**config.mk**
```make
export PLATFORM = ihp-sg13g2
export DESIGN_NAME = add_approx_pipe
export DESIGN_NICKNAME = d
export VERILOG_FILES = /design/src/rtl/add_approx_pkg.sv /design/src/rtl/add_approx_core.sv /design/src/rtl/add_approx_pipe.sv
export SDC_FILE = /design/constraint.sdc
export NUM_CORES = 1
export LEC_CHECK = 0
export ABC_AREA = 1
export BUFFER_PORTS_ARGS = -buffer_cell sg13g2_buf_4
export CORE_MARGIN = 20
export CORE_UTILIZATION = 61
export CTS_CLUSTER_DIAMETER = 50
export DETAILED_ROUTE_END_ITERATION = 12
export HOLD_SLACK_MARGIN = 0.03
export PLACE_DENSITY_LB_ADDON = 0.25
export REMOVE_ABC_BUFFERS = 1
export SLEW_MARGIN = 20
export SYNTH_ARGS = -nofsm -noshare
export SYNTH_HDL_FRONTEND = slang
export SYNTH_SLANG_ARGS = --single-unit
```
**constraint.sdc**
```tcl
create_clock -name clk -period 2.99 [get_ports clk]
set_clock_uncertainty 0.1 [all_clocks]
set_input_delay 0.598 -clock clk [delete_from_list [all_inputs] [get_ports clk]]
set_output_delay 0.598 -clock clk [all_outputs]
set_load 0.03 [all_outputs]
```
**src/rtl/add_approx_pkg.sv**
```systemverilog
// Shared definitions for the approximate-adder pipeline.
//
// Contents:
//   SUM_MAX_W - storage width of the sum fields in the stage payload. It is
//               wide enough for the largest legal operand width plus carry-out.
//   mode_e    - approximation mode encodings.
//   stage_t   - one pipeline stage entry: valid flag, the approximate sum and
//               the exact sum carried alongside it.
package add_approx_pkg;

    localparam int SUM_MAX_W = 65;

    typedef enum logic [1:0] {
        MODE_EXACT = 2'd0,
        MODE_LOR   = 2'd1,
        MODE_TRUNC = 2'd2,
        MODE_SAT   = 2'd3
    } mode_e;

    // Sum fields are stored at the maximum width and zero-extended. This lets
    // a single non-parameterised package type serve every legal WIDTH.
    typedef struct packed {
        logic                 valid;
        logic [SUM_MAX_W-1:0] approx;
        logic [SUM_MAX_W-1:0] exact;
    } stage_t;

endpackage

```
**src/rtl/add_approx_core.sv**
```systemverilog
// Combinational approximate adder.
//
// Ports:
//   a, b  (in,  WIDTH)   unsigned operands
//   mode  (in,  2)       approximation mode (see add_approx_pkg::mode_e)
//   sum   (out, WIDTH+1) approximate sum including carry-out
//   exact (out, WIDTH+1) exact a+b, used downstream for error tracking
//
// The low APPROX_LSB bits are approximated. The upper part is always a true
// addition. Its carry-in is one of two things:
//   - a guess from the top approximated bit pair (lower-OR mode);
//   - zero (truncate and saturate-low modes).
module add_approx_core
    import add_approx_pkg::*;
#(
    parameter int WIDTH      = 16,
    parameter int APPROX_LSB = 8
) (
    input  logic [WIDTH-1:0] a,
    input  logic [WIDTH-1:0] b,
    input  logic [1:0]       mode,
    output logic [WIDTH:0]   sum,
    output logic [WIDTH:0]   exact
);

    assign exact = {1'b0, a} + {1'b0, b};

    generate
        if (APPROX_LSB == 0) begin : gNoApprox
            // Nothing to approximate, so every mode reduces to the exact sum.
            logic unusedMode;
            assign unusedMode = ^mode;
            assign sum        = exact;
        end else begin : gApprox
            localparam int L = APPROX_LSB;
            localparam int H = WIDTH - APPROX_LSB;

            mode_e        modeSel;
            logic         carryIn;
            logic [L-1:0] lowBits;
            logic [H:0]   hiSum;

            assign modeSel = mode_e'(mode);

            // Choose the low-part pattern and the carry injected into the
            // exact upper adder for the selected mode.
            always_comb begin
                carryIn = 1'b0;
                lowBits = '0;
                case (modeSel)
                    MODE_LOR: begin
                        carryIn = a[L-1] & b[L-1];
                        lowBits = a[L-1:0] | b[L-1:0];
                    end
                    MODE_TRUNC: lowBits = '0;
                    MODE_SAT:   lowBits = '1;
                    default:    lowBits = '0;
                endcase
            end

            assign hiSum = {1'b0, a[WIDTH-1:L]} + {1'b0, b[WIDTH-1:L]}
                         + {{H{1'b0}}, carryIn};

            assign sum = (modeSel == MODE_EXACT) ? exact : {hiSum, lowBits};
        end
    endgenerate

endmodule

```
**src/rtl/add_approx_pipe.sv**
```systemverilog
// Pipelined approximate adder with valid/ready handshaking and a
// worst-case error monitor.
//
// Ports:
//   clk, rst   (in)            clock, synchronous active-high reset
//   in_valid   (in)            operands/mode valid this cycle
//   in_ready   (out)           pipeline can accept this cycle
//   a, b       (in,  WIDTH)    unsigned operands
//   mode       (in,  2)        approximation mode, sampled with the operands
//   out_valid  (out)           sum is valid
//   out_ready  (in)            downstream accepts sum
//   sum        (out, WIDTH+1)  approximate result including carry-out
//   err_max    (out, WIDTH+1)  largest |exact - sum| delivered since clear
//   err_clr    (in)            synchronous clear of err_max
//
// The combinational core sits in front of STAGES register stages that move
// in lockstep. The whole pipe stalls only when the last stage holds a valid
// result that downstream refuses. Bubbles move through like normal entries.
module add_approx_pipe
    import add_approx_pkg::*;
#(
    parameter int WIDTH      = 16,
    parameter int APPROX_LSB = 8,
    parameter int STAGES     = 2
) (
    input  logic             clk,
    input  logic             rst,
    input  logic             in_valid,
    output logic             in_ready,
    input  logic [WIDTH-1:0] a,
    input  logic [WIDTH-1:0] b,
    input  logic [1:0]       mode,
    output logic             out_valid,
    input  logic             out_ready,
    output logic [WIDTH:0]   sum,
    output logic [WIDTH:0]   err_max,
    input  logic             err_clr
);

    logic [WIDTH:0]       coreSum;
    logic [WIDTH:0]       coreExact;
    logic                 pipeEn;
    logic                 deliver;
    logic [SUM_MAX_W-1:0] errCur;
    stage_t               lastStage;

    stage_t         stage_q [STAGES];
    stage_t         stage_d [STAGES];
    logic [WIDTH:0] errMax_q;
    logic [WIDTH:0] errMax_d;

    add_approx_core #(
        .WIDTH      (WIDTH),
        .APPROX_LSB (APPROX_LSB)
    ) uCore (
        .a     (a),
        .b     (b),
        .mode  (mode),
        .sum   (coreSum),
        .exact (coreExact)
    );

    assign lastStage = stage_q[STAGES-1];
    assign out_valid = lastStage.valid;
    assign pipeEn    = !out_valid | out_ready;
    assign in_ready  = pipeEn;
    assign deliver   = out_valid & out_ready;
    assign sum       = lastStage.approx[WIDTH:0];
    assign err_max   = errMax_q;

    // Advance every stage together when the output is free. Otherwise hold
    // them all, so nothing in flight is lost or duplicated.
    always_comb begin
        stage_d = stage_q;
        if (pipeEn) begin
            stage_d[0].valid  = in_valid;
            stage_d[0].approx = SUM_MAX_W'(coreSum);
            stage_d[0].exact  = SUM_MAX_W'(coreExact);
            for (int i = 1; i < STAGES; i++) begin
                stage_d[i] = stage_q[i-1];
            end
        end
    end

    // Absolute error of the entry at the output. The approximation can
    // overshoot (saturate-low, lower-OR), so both directions are handled.
    always_comb begin
        if (lastStage.exact >= lastStage.approx) begin
            errCur = lastStage.exact - lastStage.approx;
        end else begin
            errCur = lastStage.approx - lastStage.exact;
        end
    end

    // Error monitor: a clear that coincides with a delivery restarts the
    // running maximum from that delivery rather than from zero.
    always_comb begin
        errMax_d = errMax_q;
        if (err_clr) begin
            errMax_d = deliver ? errCur[WIDTH:0] : '0;
        end else if (deliver && (errCur > SUM_MAX_W'(errMax_q))) begin
            errMax_d = errCur[WIDTH:0];
        end
    end

    // State registers. Reset wipes the payloads too, so sum reads zero
    // afterwards and in-flight transactions vanish.
    always_ff @(posedge clk) begin
        if (rst) begin
            for (int i = 0; i < STAGES; i++) begin
                stage_q[i] <= '0;
            end
            errMax_q <= '0;
        end else begin
            stage_q  <= stage_d;
            errMax_q <= errMax_d;
        end
    end

endmodule

```
**ihp-sg13g2_excerpts/config.mk**
```make
# Some lines of ihp-sg13g2/config.mk
# The design's config.mk overrides what is set with ?=.
export DONT_USE_CELLS += \
sg13g2_lgcp_1 \
sg13g2_sighold \
sg13g2_slgcp_1 \
sg13g2_dfrbp_2
export IO_PLACER_V ?= Metal2
export IO_PLACER_H ?= Metal3
export CORE_MARGIN ?= 17.5
export PLACE_DENSITY ?= 0.65
export MIN_ROUTING_LAYER    ?= Metal2
export MAX_ROUTING_LAYER    ?= Metal5
```
**ihp-sg13g2_excerpts/tech.lef**
```lef
# Some lines of ihp-sg13g2/lef/sg13g2_tech.lef
LAYER Metal2
  TYPE ROUTING ;
  DIRECTION VERTICAL ;
  PITCH 0.48 ;
  WIDTH 0.20 ;
END Metal2
LAYER Metal3
  TYPE ROUTING ;
  DIRECTION HORIZONTAL ;
  PITCH 0.42 ;
  WIDTH 0.20 ;
END Metal3
LAYER Metal4
  TYPE ROUTING ;
  DIRECTION VERTICAL ;
  PITCH 0.48 ;
  WIDTH 0.20 ;
END Metal4
LAYER Metal5
  TYPE ROUTING ;
  DIRECTION HORIZONTAL ;
  PITCH 0.42 ;
  WIDTH 0.20 ;
END Metal5
# Some lines of ihp-sg13g2/lef/sg13g2_stdcell.lef
SITE CoreSite
  CLASS CORE ;
  SIZE 0.48 BY 3.78 ;
END CoreSite
```
**ihp-sg13g2_excerpts/setRC.tcl**
```tcl
# Some lines of ihp-sg13g2/setRC.tcl
# kohm/um and pF/um, for estimates until the routed wires are extracted.
set_layer_rc -layer Metal2 -resistance 2.53519E-03 -capacitance 1.69121E-04
set_layer_rc -layer Metal3 -resistance 1.54329E-03 -capacitance 1.82832E-04
set_layer_rc -layer Metal4 -resistance 6.31424E-04 -capacitance 1.66454E-04
set_layer_rc -layer Metal5 -resistance 6.84051E-04 -capacitance 8.57431E-05
set_wire_rc -signal -resistance 2.07259E-03 -capacitance 1.73072E-04
set_wire_rc -clock -resistance 2.48603E-03 -capacitance 1.44812E-04
```
**ihp-sg13g2_excerpts/cells.lib**
```liberty
/* Excerpt of the cell library that the flow read, with its values unchanged. It holds, for a
   selection of cell families, the type with the most instances after synthesis (run 1). It also
   covers part of the worst setup path after layout (run 1). Some of that path's arcs have their
   delay table, with only the index points near the path's slews and loads. Other cells, attributes
   and tables are omitted. */
/* ihp-sg13g2/lib/sg13g2_stdcell_typ_1p20V_25C.lib */
library (sg13g2_stdcell_typ_1p20V_25C) {
  delay_model : table_lookup;
  capacitive_load_unit (1,pf);
  leakage_power_unit : "1pW";
  time_unit : "1ns";
  voltage_unit : "1V";
  input_threshold_pct_fall : 50;
  input_threshold_pct_rise : 50;
  nom_temperature : 25;
  nom_voltage : 1.2;
  output_threshold_pct_fall : 50;
  output_threshold_pct_rise : 50;
  slew_lower_threshold_pct_fall : 20;
  slew_lower_threshold_pct_rise : 20;
  slew_upper_threshold_pct_fall : 80;
  slew_upper_threshold_pct_rise : 80;
  operating_conditions (sg13g2_stdcell_typ_1p20V_25C) {
    process : 1;
    temperature : 25;
    voltage : 1.2;
  }
  lu_table_template (TIMING_DELAY_7x7ds1) {
    variable_1 : input_net_transition;
    variable_2 : total_output_net_capacitance;
  }
  cell (sg13g2_a21oi_1) {
    area : 9.072;
    cell_leakage_power : 114.477;
    pin (Y) {
      direction : "output";
      function : "!((A1*A2)+B1)";
    }
    pin (A1) {
      direction : "input";
      capacitance : 0.00301392;
    }
    pin (A2) {
      direction : "input";
      capacitance : 0.00304949;
    }
    pin (B1) {
      direction : "input";
      capacitance : 0.00287829;
    }
  }
  cell (sg13g2_buf_2) {
    area : 9.072;
    pin (X) {
      direction : "output";
      function : "A";
      timing () {
        related_pin : "A";
        timing_sense : positive_unate;
        timing_type : combinational;
        cell_fall (TIMING_DELAY_7x7ds1) {
          index_1 ("0.0186, 0.0966");
          index_2 ("0.0468, 0.078, 0.1296");
          values ( \
            "0.122568, 0.157706, 0.215185", \
            "0.160149, 0.195372, 0.252816" \
          );
        }
      }
    }
    pin (A) {
      direction : "input";
      capacitance : 0.00261926;
    }
  }
  cell (sg13g2_dfrbpq_1) {
    area : 48.9888;
    pin (Q) {
      direction : "output";
      function : "IQ";
      timing () {
        related_pin : "CLK";
        timing_sense : non_unate;
        timing_type : rising_edge;
        cell_rise (TIMING_DELAY_7x7ds1) {
          index_1 ("0.0186, 0.0966, 0.174");
          index_2 ("0.001, 0.0234, 0.039");
          values ( \
            "0.156312, 0.221556, 0.264872", \
            "0.193883, 0.259702, 0.303134", \
            "0.219552, 0.28525, 0.328671" \
          );
        }
      }
    }
    pin (CLK) {
      direction : "input";
      capacitance : 0.00276968;
    }
    pin (D) {
      direction : "input";
      capacitance : 0.00141962;
    }
    pin (RESET_B) {
      direction : "input";
      capacitance : 0.00508666;
    }
    ff (IQ,IQN) {
      clear : "RESET_B'";
      clocked_on : "CLK";
      next_state : "D";
    }
  }
  cell (sg13g2_inv_1) {
    area : 5.4432;
    cell_leakage_power : 63.0032;
    pin (Y) {
      direction : "output";
      function : "!(A)";
    }
    pin (A) {
      direction : "input";
      capacitance : 0.00286745;
    }
  }
  cell (sg13g2_inv_2) {
    area : 7.2576;
    pin (Y) {
      direction : "output";
      function : "!(A)";
      timing () {
        related_pin : "A";
        timing_sense : negative_unate;
        timing_type : combinational;
        cell_fall (TIMING_DELAY_7x7ds1) {
          index_1 ("0.0186, 0.0966, 0.174");
          index_2 ("0.001, 0.0468");
          values ( \
            "0.0173028, 0.0716669", \
            "0.0342181, 0.117249", \
            "0.0429622, 0.15119" \
          );
        }
      }
    }
    pin (A) {
      direction : "input";
      capacitance : 0.00567488;
    }
  }
  cell (sg13g2_nand2_1) {
    area : 7.2576;
    cell_leakage_power : 81.2456;
    pin (Y) {
      direction : "output";
      function : "!(A*B)";
    }
    pin (A) {
      direction : "input";
      capacitance : 0.00288593;
    }
    pin (B) {
      direction : "input";
      capacitance : 0.00297812;
    }
  }
  cell (sg13g2_nand3_1) {
    area : 9.072;
    pin (Y) {
      direction : "output";
      function : "!(A*B*C)";
      timing () {
        related_pin : "B";
        timing_sense : negative_unate;
        timing_type : combinational;
        cell_fall (TIMING_DELAY_7x7ds1) {
          index_1 ("0.0966, 0.174");
          index_2 ("0.001, 0.0234");
          values ( \
            "0.0793009, 0.223065", \
            "0.0964369, 0.254611" \
          );
        }
      }
    }
    pin (A) {
      direction : "input";
      capacitance : 0.00287977;
    }
    pin (B) {
      direction : "input";
      capacitance : 0.00300949;
    }
    pin (C) {
      direction : "input";
      capacitance : 0.00297917;
    }
  }
  cell (sg13g2_nor2_2) {
    area : 10.8864;
    pin (Y) {
      direction : "output";
      function : "!(A+B)";
      timing () {
        related_pin : "B";
        timing_sense : negative_unate;
        timing_type : combinational;
        cell_rise (TIMING_DELAY_7x7ds1) {
          index_1 ("0.0186, 0.0966");
          index_2 ("0.001, 0.0234, 0.039");
          values ( \
            "0.0310609, 0.0993172, 0.144975", \
            "0.0515849, 0.133242, 0.179925" \
          );
        }
      }
    }
    pin (A) {
      direction : "input";
      capacitance : 0.00580332;
    }
    pin (B) {
      direction : "input";
      capacitance : 0.00560432;
    }
  }
  cell (sg13g2_o21ai_1) {
    area : 9.072;
    cell_leakage_power : 126.64;
    pin (Y) {
      direction : "output";
      function : "!((A1+A2)*B1)";
    }
    pin (A1) {
      direction : "input";
      capacitance : 0.00337155;
    }
    pin (A2) {
      direction : "input";
      capacitance : 0.0033406;
    }
    pin (B1) {
      direction : "input";
      capacitance : 0.00320963;
    }
  }
}
```
== Word-level counts from Yosys, hierarchy flattened ==
Cells that the tools add are included.

* Bits in registers: 87
* Bits of input ports: 39
* Output and inout port bits: 36
* Word-level logic and storage cells: 31

* $add $sub $neg: 5
* Order comparisons: 2
* Equality and inequality tests: 2
* Mux-type cells: 7
* Bitwise gates (word level): 4
* Reductions and logical operators: 4

{| class="wikitable"
|+ Operator list
! cell !! number
|-
| 17-bit two-way mux || 4
|-
| 65-bit by 17-bit greater-than comparator with 1-bit output || 1
|-
| 65-bit two-way mux || 1
|-
| 17-bit by 17-bit subtractor with 18-bit output || 2
|-
| 16-bit by 16-bit adder with 17-bit output || 1
|-
| 17-bit >= comparator || 1
|-
| 8-bit one-hot mux with 2 select lines || 1
|-
| 8-bit by 8-bit adder with 9-bit output || 1
|-
| 9-bit by 1-bit adder with 9-bit output || 1
|-
| 8-bit OR || 1
|-
| 1-bit bitwise AND || 2
|-
| 2-bit by 1-bit == test with 1-bit output, second input constant || 1
|-
| 2-bit == test, second input constant || 1
|-
| 2-bit zero test || 1
|-
| 2-bit nonzero test || 1
|-
| 1-bit logical AND || 1
|-
| 1-bit zero test || 1
|-
| 1-bit two-way mux || 1
|-
| 1-bit OR || 1
|}

== Depth between registers and ports, before layout ==
Gate-level depths: netlist (run 1).

* Depth in word-level cells: 6
* Mapped depth: 37
* Mapped depth without buffers: 35

== By module ==
Synthesis (run 1) repeated with hierarchy kept, for this count alone.

* Cells, all modules: 1,043
* Area, all modules: 12,350.4 sq um

{| class="wikitable"
|+ Modules (own cells, without submodules)
! module !! instances !! cells an instance !! area each (sq um) !! sequential area each (sq um)
|-
| add_approx_pipe || 1 || 834 || 10,526.9 || 4,262.0
|-
| add_approx_core || 1 || 209 || 1,823.5 || 0.0
|}

== Worst setup path before layout (run 1) ==
Ideal clock, no wire load.

* Kind: flip-flop to flip-flop
* Start point: register stage_q, in the netlist sum[8]
* End point: register errMax_q[11] (netlist: err_max[11])
* Library setup time: 0.119 ns
* Data arrival time: 2.337 ns
* Data required time: 2.771 ns
* Setup slack: 0.434 ns
* Cell stages (with the launch flop): 31
* Path buffers: 4
* Period minus slack after synthesis: 2.556 ns
* Cells stage by stage: dfrbpq_1 xnor2_1 nand2_2 nor2_2 nand3_1 nand3_1 nand2_1 nand2_1 nand2_2 nand2_2 nand2_2 buf_8 inv_8 buf_16 nor2_2 o21ai_1 nand3_1 nand2_1 xnor2_1 nand2b_1 nand3_1 nor3_2 inv_2 nor2_2 nor2_2 nand2_2 buf_8 nand2_2 buf_8 nand2_2 nor2b_2

* Longest elaborated chain between the ends: 5
* Elaborated cells between the ends (all ways): 10
* Classes of those cells: add/sub: 2; order compare: 2; mux: 4; reduce/logical: 2

{| class="wikitable"
|+ Ends and longest elaborated chain
! element !! RTL line !! source
|-
| start, declared || add_approx_pipe.sv:47 || <nowiki>stage_t stage_q [STAGES];</nowiki>
|-
| start signal, assigned || add_approx_pipe.sv:115 || <nowiki>stage_q <= stage_d;</nowiki>
|-
| 17-bit by 17-bit subtractor with 18-bit output, or another cell as far along || add_approx_pipe.sv:91 || <nowiki>errCur = lastStage.approx - lastStage.exact;</nowiki>
|-
| 65-bit two-way mux * || add_approx_pipe.sv:88 || <nowiki>if (lastStage.exact >= lastStage.approx) begin</nowiki>
|-
| 65-bit by 17-bit greater-than comparator with 1-bit output || add_approx_pipe.sv:101 || <nowiki>end else if (deliver && (errCur > SUM_MAX_W'(errMax_q))) begin</nowiki>
|-
| 1-bit logical AND || add_approx_pipe.sv:101 ||
|-
| 2-bit nonzero test (no line) || - ||
|-
| end signal, assigned || add_approx_pipe.sv:116 || <nowiki>errMax_q <= errMax_d;</nowiki>
|-
| end, declared || add_approx_pipe.sv:49 || <nowiki>logic [WIDTH:0] errMax_q;</nowiki>
|}

Every way passes the cells marked *; elsewhere a longest branch is shown, timed or not. The select of a mux whose other input is x is not followed.
A chain may end at the register's enable or synchronous reset.

== Worst setup path in the final report (run 1) ==
* Start point: register stage_q, in the netlist sum[8]
* End point: register errMax_q[16] (netlist: err_max[16])

The elaborated chain is that of the path after synthesis.

== Cells and area after synthesis (run 1), for the excerpt's cell types ==
{| class="wikitable"
|+ Cells by type
! cell type !! number !! area of all instances (sq um)
|-
| nand2_1 || 197 || 1,429.7
|-
| inv_1 || 134 || 729.4
|-
| a21oi_1 || 117 || 1,061.4
|-
| o21ai_1 || 97 || 880.0
|-
| dfrbpq_1 || 87 || 4,262.0
|-
| nand3_1 || 54 || 489.9
|-
| nor2_2 || 16 || 174.2
|-
| inv_2 || 7 || 50.8
|-
| types not in the excerpt (26) || 283 || 2,857.1
|-
| total || 992 || 11,934.5
|}

== Slew, load and delay along the final worst setup path (run 1) ==
Loads are pin plus wire capacitance. Wire resistance can move a delay away from a plain table lookup.

* Kind: flip-flop to flip-flop
* Clock arrival at the launching flip-flop: 0.2953 ns

{| class="wikitable"
|+ Arcs
! cell type !! arc !! edge in and out !! input wire delay (ns) !! input slew (ns) !! fanout !! load capacitance (pF) !! cell delay (ns) !! arrival at the output (ns)
|-
| dfrbpq_1 || CLK->Q || rise->rise || 0.0000 || 0.0291 || 4 || 0.0246 || 0.2298 || 0.5251
|-
| xnor2_1 || A->Y || rise->rise || 0.0004 || 0.1057 || 2 || 0.0145 || 0.1671 || 0.6927
|-
| nand2_2 || B->Y || rise->fall || 0.0002 || 0.1484 || 2 || 0.0130 || 0.0990 || 0.7918
|-
| nor2_2 || B->Y || fall->rise || 0.0002 || 0.0669 || 5 || 0.0212 || 0.1126 || 0.9047
|-
| nand3_1 || B->Y || rise->fall || 0.0001 || 0.1075 || 1 || 0.0061 || 0.1150 || 1.0198
|-
| nand3_1 || B->Y || fall->rise || 0.0001 || 0.0804 || 2 || 0.0074 || 0.0732 || 1.0931
|-
| nand2_1 || A->Y || rise->fall || 0.0000 || 0.0562 || 1 || 0.0090 || 0.0780 || 1.1712
|-
| nand2_2 || A->Y || fall->rise || 0.0002 || 0.0666 || 1 || 0.0104 || 0.0484 || 1.2198
|-
| nand2_2 || A->Y || rise->fall || 0.0002 || 0.0472 || 1 || 0.0066 || 0.0487 || 1.2687
|-
| nand2_2 || A->Y || fall->rise || 0.0001 || 0.0543 || 3 || 0.0161 || 0.0544 || 1.3231
|-
| buf_1 || A->X || rise->rise || 0.0003 || 0.0535 || 2 || 0.0081 || 0.0854 || 1.4088
|-
| nand3_1 || A->Y || rise->fall || 0.0001 || 0.0426 || 2 || 0.0135 || 0.1296 || 1.5385
|-
| [... 5 more ...] || - || - || - || - || - || - || - || -
|-
| xnor2_1 || A->Y || rise->rise || 0.0003 || 0.0475 || 3 || 0.0114 || 0.1268 || 2.0559
|-
| nand2b_1 || A_N->Y || rise->rise || 0.0001 || 0.1275 || 2 || 0.0075 || 0.1130 || 2.1691
|-
| nand3_1 || A->Y || rise->fall || 0.0001 || 0.0491 || 1 || 0.0113 || 0.1187 || 2.2878
|-
| nor3_2 || C->Y || fall->rise || 0.0002 || 0.1164 || 2 || 0.0182 || 0.1546 || 2.4426
|-
| inv_2 || A->Y || rise->fall || 0.0005 || 0.1534 || 1 || 0.0062 || 0.0520 || 2.4951
|-
| nor2_2 || B->Y || fall->rise || 0.0000 || 0.0362 || 1 || 0.0063 || 0.0526 || 2.5478
|-
| nor2_2 || B->Y || rise->fall || 0.0000 || 0.0460 || 1 || 0.0061 || 0.0343 || 2.5821
|-
| nand2_2 || B->Y || fall->rise || 0.0000 || 0.0398 || 2 || 0.0161 || 0.0544 || 2.6365
|-
| nand2_2 || A->Y || rise->fall || 0.0001 || 0.0475 || 3 || 0.0200 || 0.0803 || 2.7170
|-
| buf_2 || A->X || fall->fall || 0.0001 || 0.0779 || 8 || 0.0549 || 0.1597 || 2.8767
|-
| nand2_1 || A->Y || fall->rise || 0.0011 || 0.0932 || 1 || 0.0032 || 0.0513 || 2.9292
|-
| nor2b_1 || B_N->Y || rise->rise || 0.0000 || 0.0384 || 1 || 0.0023 || 0.0883 || 3.0175
|}

* Data arrival time: 3.0175 ns
* Data required time: 3.0668 ns
* Setup slack: 0.0494 ns

==> key figures, run 1 <==
Logic synthesis
  • Post-Syn Area: 0.0119 sq mm
  • Seq/Total Area, Yosys: 0.357
  • Cell count after synthesis: 992
  • Count leader, synth: nand2_1
  • Mean Syn Cell Area: about 12 sq um
  • Synth top area cells: dfrbpq_1 36%, nand2_1 12%, a21oi_1 8.9%
  • Post-synth top area share: 0.357
  • Ys flop type: dfrbpq_1
  • Seq cells post-synth: 87
  • Post-synth cell types: 34
  • Largest area contributor in the netlist: dfrbpq_1
  • Most common library cells after synthesis: 197 x nand2_1, 134 x inv_1, 117 x a21oi_1, 97 x o21ai_1, 87 x dfrbpq_1
  • Ys Warns: 1

Worst setup path
  • Worst-path maximum fanout: 8
  • CP max-delay cell: dfrbpq_1
  • Crit path top cell by count: nand2_2
  • Max incr delay on CP: 230 ps
  • CP Class: flop to flop
  • Critical Path AT: 3020 ps
  • Worst setup SP type: flop
  • Critical Path RT: 3070 ps
  • Crit end category: flop

Clocking
  • Clk sink count: between 80 and 90
  • Skew-Pair Late Insertion Delay: 300 ps
  • CTS Buf Count: 17
  • CTS clock-pin slew for the worst setup and hold paths: 30 ps
  • H-tree level count: 4
  • CTS tree: built
  • Root Driver: buf_8
  • Max Buffers Root-to-Sink: 2
  • CTS Hold Bufs: 0

Global route
  • All-Layer GR Usage: 0.0964
  • Global-route wire length before repair: 36.7 mm
  • Vias in the first global route: 6318
  • Antenna violations before repair: 0
  • Largest net degree at the start of global routing: 17
  • Remaining global-route overflow: 0

Final layout
  • Fraction of layout cells with a size suffix above 1: 0.165
  • Antenna cells: 0
  • Net count, final: 1251
  • Fillers: 901
  • Area grow syn2layout: 24.3%
  • Fin util: 0.780

Routing
  • WL Metal4: 996 microns
  • Vias post-DR: 6654
  • DR WL Metal3: ~9.7 mm
  • DRT iter0 DRCs: 360
  • WL final: 23.4 mm
  • DRC: 0
  • Metal2 WL: 12.8 mm
  • Vias per cell: approximately 5.5
  • First drt pass iteration count: 5
  • Wirelength per Cell: approximately 19 microns
  • Post-DRT Antenna Nets: 0

Floorplan
  • Die area: about 0.032 sq mm
  • Core area: 0.0190 sq mm
  • Site Rows: 36
  • Tap cell count: 0
  • Initial Utilization: 0.628
  • Die Span Y: 180 microns
  • IO Pins: 75
  • DIE WIDTH: 180 microns

Placed design
  • Gpl congestion: slightly above 0.5
  • Place WS: 77.0 ps
  • Post-DP HPWL: 18.0 mm
  • Port bufs: 74

Timing
  • Post-route setup slack: 49.4 ps
  • Final period util: 0.983
  • Max-fanout violation count: 1
  • Setup violators final: 0
  • RSZ-0062 raised after global routing: yes
  • Minimum clock period: between 2000 and 3000 ps
  • Highest clock rate: 340 MHz
  • Final Max Tran Viols: 0
  • Final hold viol count: 0
  • Hold slack: 191 ps
  • Worst slew margin: 0.870
  • Slew @ Worst Pin: between 300 and 400 ps

Power
  • Final Total Pwr: 4.36 mW
  • PwrDens: approximately 290 mW/mm^2
  • Total leakage power: roughly 350 nW
  • Worst VDD drop: 0.00788 V

Status
  • Failing checks: fanout limit
  • Status: finished, violations left

Hold path
  • Worst Hold Class: flop to flop

Job
  • Maxcap violations: 0
[cell families (layout without fill, tap and decap cells)]
kind of cell | count (synthesis) | after routing | synth area share
other | 1 | 87 | 0.000608
AO/OA/AOI/OAI | 243 | 243 | 0.191
flip-flops | 87 | 87 | 0.357
AND/OR/NAND/NOR | 431 | 431 | 0.297
XOR/XNOR | 35 | 35 | 0.0426
buffers and inverters | 195 | 336 | 0.112
[flip-flops by register name (all words and copies together), names as in the netlist]
| signal | flops |
|---|---|
| stage_q | 35 |
| err_max | 17 |
| out_valid | 1 |
| lastStage | 17 |
| sum | 17 |
[power by group]
part	total [mW]	switching, mW	internal (mW)
logic	1.39	0.803	0.589
clock network	1.18	0.372	0.809
registers	1.79	0.0568	1.73
[per-stage QoR]
step                cells  setup TNS (ps)  area (sq um)
floorplan            1027          -40510         12000
global placement     1157               0         13600
detailed placement   1157               0         13600
CTS                  1183               0         14400
global route         1219           -2280         14800
finish               1219               0         14800
[placed cells by master, fill, tap and decap left out, drive strengths merged]
master | netlist | final
nor3 | 6 | 6
dfrbpq | 87 | 87
a21oi | 117 | 117
xor2 | 1 | 1
nor2 | 96 | 96
a221oi | 2 | 2
nand3b | 1 | 1
nand2b | 19 | 19
nor2b | 27 | 27
buf | 50 | 183
tiehi | 1 | 87
nand2 | 219 | 219
inv | 144 | 153
nand3 | 54 | 54
a21o | 11 | 11
and2 | 5 | 5
nor4 | 1 | 1
a22oi | 16 | 16
xnor2 | 34 | 34
nand4 | 2 | 2
and3 | 1 | 1
o21ai | 97 | 97
[what timing repair did]
item,CTS,global route
endpoints found under the setup margin,0,17
setup buffers,0,37
gates resized for setup,0,49
[final cells by class]
type                       instances  area [sq um]  area share
tie                               87           631      0.0426
sequential                        87          4270       0.288
clock buffer                      17           749      0.0505
timing repair buffer             166          1850       0.125
clock inverter                     9          49.0     0.00330
inverter                         144           822      0.0554
multi-input combinational        709          6460       0.435
[worst max-delay path: cells and delay by family (launching register included)]
kind            cells  cell delay (ps)
simple gates       22             1820
xor+xnor            2              300
buf+inv             3              300
flops               1              230
compound gates      1               70
[layer usage]
layer   part of all wire  track usage
Metal2              0.55        0.248
Metal3              0.41        0.149
Metal4             0.043     0.000141
Metal5                 0            0
[worst paths after layout]
path,from,to,slack (ps),cells after the start
max,sum[8],err_max[16],50,28
min,stage_q[261],stage_q[261],190,2
max reg2reg,sum[8],err_max[16],50,28
min reg2reg,stage_q[261],stage_q[261],190,2
Note: power is estimated with default switching activity, not from simulation.
==> run 2: changes to the inputs <==
- ABC_AREA: 1 -> unset
==> run 2 against run 1 <==
The flow still finishes with violations (fanout limit). Die area up 12%. Clock-buffer cell count unchanged. Clock power about the same. Sequential cell count unchanged. Critical path type unchanged. Highest routed layer is now Metal5.
==> key figures, run 2 <==
Floorplan
  • Initial Utilization: 0.626
  • Die Span Y: 191 microns
  • DIE WIDTH: 191 microns
  • Core area: 0.0221 sq mm
  • Tap cell count: 0
  • Site Rows: 39
  • Die area: 0.0364 sq mm
  • IO Pins: between 70 and 80

Logic synthesis
  • Largest area contributor in the netlist: dfrbpq_1
  • Most common library cells after synthesis: 155 x nand2_1, 120 x nor2_1, 118 x a21oi_1, 87 x dfrbpq_1, 84 x buf_1
  • Ys Warns: 1
  • Seq cells post-synth: 87
  • Mean Syn Cell Area: 12.7 sq um
  • Count leader, synth: nand2_1
  • Seq/Total Area, Yosys: 0.307
  • Post-synth top area share: 0.307
  • Cell count after synthesis: about 1.1k
  • Ys flop type: dfrbpq_1
  • Post-synth cell types: 35
  • Post-Syn Area: 0.0139 sq mm
  • Synth top area cells: dfrbpq_1 31%, nand2_1 8.1%, a21oi_1 7.7%

Global route
  • Antenna violations before repair: 0
  • Vias in the first global route: approximately 7.5k
  • All-Layer GR Usage: 0.102
  • Largest net degree at the start of global routing: 17
  • Global-route wire length before repair: between 40 and 50 mm
  • Remaining global-route overflow: 0

Clocking
  • CTS tree: built
  • H-tree level count: 4
  • Max Buffers Root-to-Sink: 2
  • Clk sink count: 87
  • CTS Hold Bufs: 0
  • Root Driver: buf_8
  • CTS clock-pin slew for the worst setup and hold paths: roughly 30 ps
  • CTS Buf Count: 17
  • Skew-Pair Late Insertion Delay: about 310 ps

Final layout
  • Number of flip-flops in the largest register: 35
  • Area grow syn2layout: 18.4%
  • Fillers: between 1k and 1.5k
  • Antenna cells: 0
  • Non-Filler Instances: 1297
  • Most frequent cells in the layout: 155 x nand2_1, 120 x nor2_1, 117 x a21oi_1, 101 x buf_1, 87 x tiehi
  • Largest reg by FF count: stage_q
  • Net count, final: 1329
  • Fraction of layout cells with a size suffix above 1: 0.0948
  • Commonest non-fill, non-tap cell in the layout: nand2_1

Timing
  • Final Max Tran Viols: 0
  • Setup violators final: 0
  • Minimum clock period: 2960 ps
  • Final period util: 0.989
  • Slew @ Worst Pin: approximately 300 ps
  • Max-fanout violation count: 1
  • Final hold viol count: 0
  • Worst slew margin: 0.879
  • Highest clock rate: 338 MHz
  • Setup TNS: 0 ps

Placed design
  • Dpl cells: 1251
  • Gpl congestion: approximately 0.55
  • Post-DP HPWL: between 20 and 25 mm
  • Port bufs: 74

Job
  • Maxcap violations: 0

Routing
  • DRT iter0 DRCs: approximately 580
  • DRC: 0
  • First drt pass iteration count: 4
  • Wirelength per Cell: 21.6 microns
  • WL Metal4: around 1.7 mm
  • Vias post-DR: 7876
  • DR WL Metal3: around 12 mm
  • Metal2 WL: 14.4 mm
  • WL final: roughly 28 mm
  • Vias per cell: 6.07
  • Post-DRT Antenna Nets: 0

Worst setup path
  • CP Buf/Inv Count: 4
  • Crit path top cell by count: o21ai_1
  • Worst-path maximum fanout: 8
  • CP max-delay cell: dfrbpq_1
  • Critical Path AT: around 3100 ps
  • Max incr delay on CP: 210 ps
  • Worst setup SP type: flop
  • Crit end category: flop
  • CP Class: flop to flop
  • Critical Path RT: 3080 ps
  • Crit path cell chain: nand2b_1, a221oi_1, buf_2, a21oi_2, o21ai_1, a21o_2, nand3_1, and2_1, a221oi_1, buf_2, mux2_1, nor2_1, o21ai_1, a21o_1, o21ai_1, buf_1, buf_4, mux2_1
  • Delay-heaviest family, CP: compound AO/OA/AOI/OAI gates

Power
  • Total leakage power: approximately 440 nW
  • Worst VDD drop: 0.0104 V
  • PwrDens: 282 mW/mm^2

Status
  • Status: finished, violations left
  • Failing checks: fanout limit

Hold path
  • Worst Hold Class: flop to flop
-- run 2: cell count changes after synthesis, moves of 34 or more --
cell	previous run	this run
o21ai_1	97	63
inv_1	134	40
nor2_1	80	120
nand2_1	197	155
buf_1	42	84
a221oi_1	2	41
-- run 2: stage by stage --
step | util | hold slack (ps) | setup WS [ps] | cell area, sq um | total power, mW
after detailed placement | 0.696 | 179 | 82.5 | 15400 | 3.39
after floorplan | - | 163 | -1090 | 13600 | 2.91
after global placement | 0.696 | 179 | 153 | 15400 | 3.36
final | 0.741 | 189 | 32.9 | 16400 | 4.64
after CTS | 0.732 | 187 | 52.5 | 16200 | 4.58
after global routing | 0.741 | 199 | -105 | 16400 | 4.86
-- run 2: kinds of logic after synthesis --
group / Yosys count / share of synthesized area
AO/OA/AOI/OAI: 267 / 0.201
XOR/XNOR: 85 / 0.0890
buffers and inverters: 139 / 0.0792
flip-flops: 87 / 0.307
multiplexers: 20 / 0.0262
other: 1 / 0.000523
AND/OR/NAND/NOR: 494 / 0.297
-- run 2: per-layer routing --
layer   part of all wire  GRT usage  up-vias
Metal5           0.00046          0        -
Metal4             0.061    0.00185        5
Metal3              0.43      0.156      293
Metal2              0.51      0.262     3503
Metal1                 -          -     4075
-- run 2: worst min-delay path: cells and delay by family (launching register included) --
| kind | cells | cell delay, ps |
|---|---|---|
| AO/OA/AOI/OAI | 1 | 50 |
| buffers and inverters | 1 | 30 |
| flip-flops | 1 | 180 |
-- run 2: path summary, 6_finish.rpt --
| check | startpoint | end | slack, ps | cells after the start |
|---|---|---|---|---|
| hold reg to reg | stage_q[261] | out_valid | 190 | 2 |
| setup reg to reg | sum[1] | err_max[14] | 30 | 18 |
| setup / recovery | sum[1] | err_max[14] | 30 | 18 |
| hold / removal | stage_q[261] | out_valid | 190 | 2 |
-- run 2: final cells by class --
type                    instances  area [sq um]  share of cell area
inverters                      40           218              0.0133
multi-input cells             866          8540               0.520
tie cells                      87           631              0.0385
repair buffers                191          1960               0.120
flip-flops and latches         87          4270               0.260
clock buffers                  17           749              0.0456
clock inverters                 9          49.0             0.00298
-- run 2: repair_timing --
action,in CTS,in global routing
gates resized for setup,0,15
setup endpoints to repair,0,17
setup buffers,0,20
-- run 2: report_power, final --
| part | switching [mW] | internal [mW] | total [mW] |
|---|---|---|---|
| sequential | 0.0868 | 1.75 | 1.84 |
| clock | 0.364 | 0.810 | 1.17 |
| combinational | 0.909 | 0.719 | 1.63 |
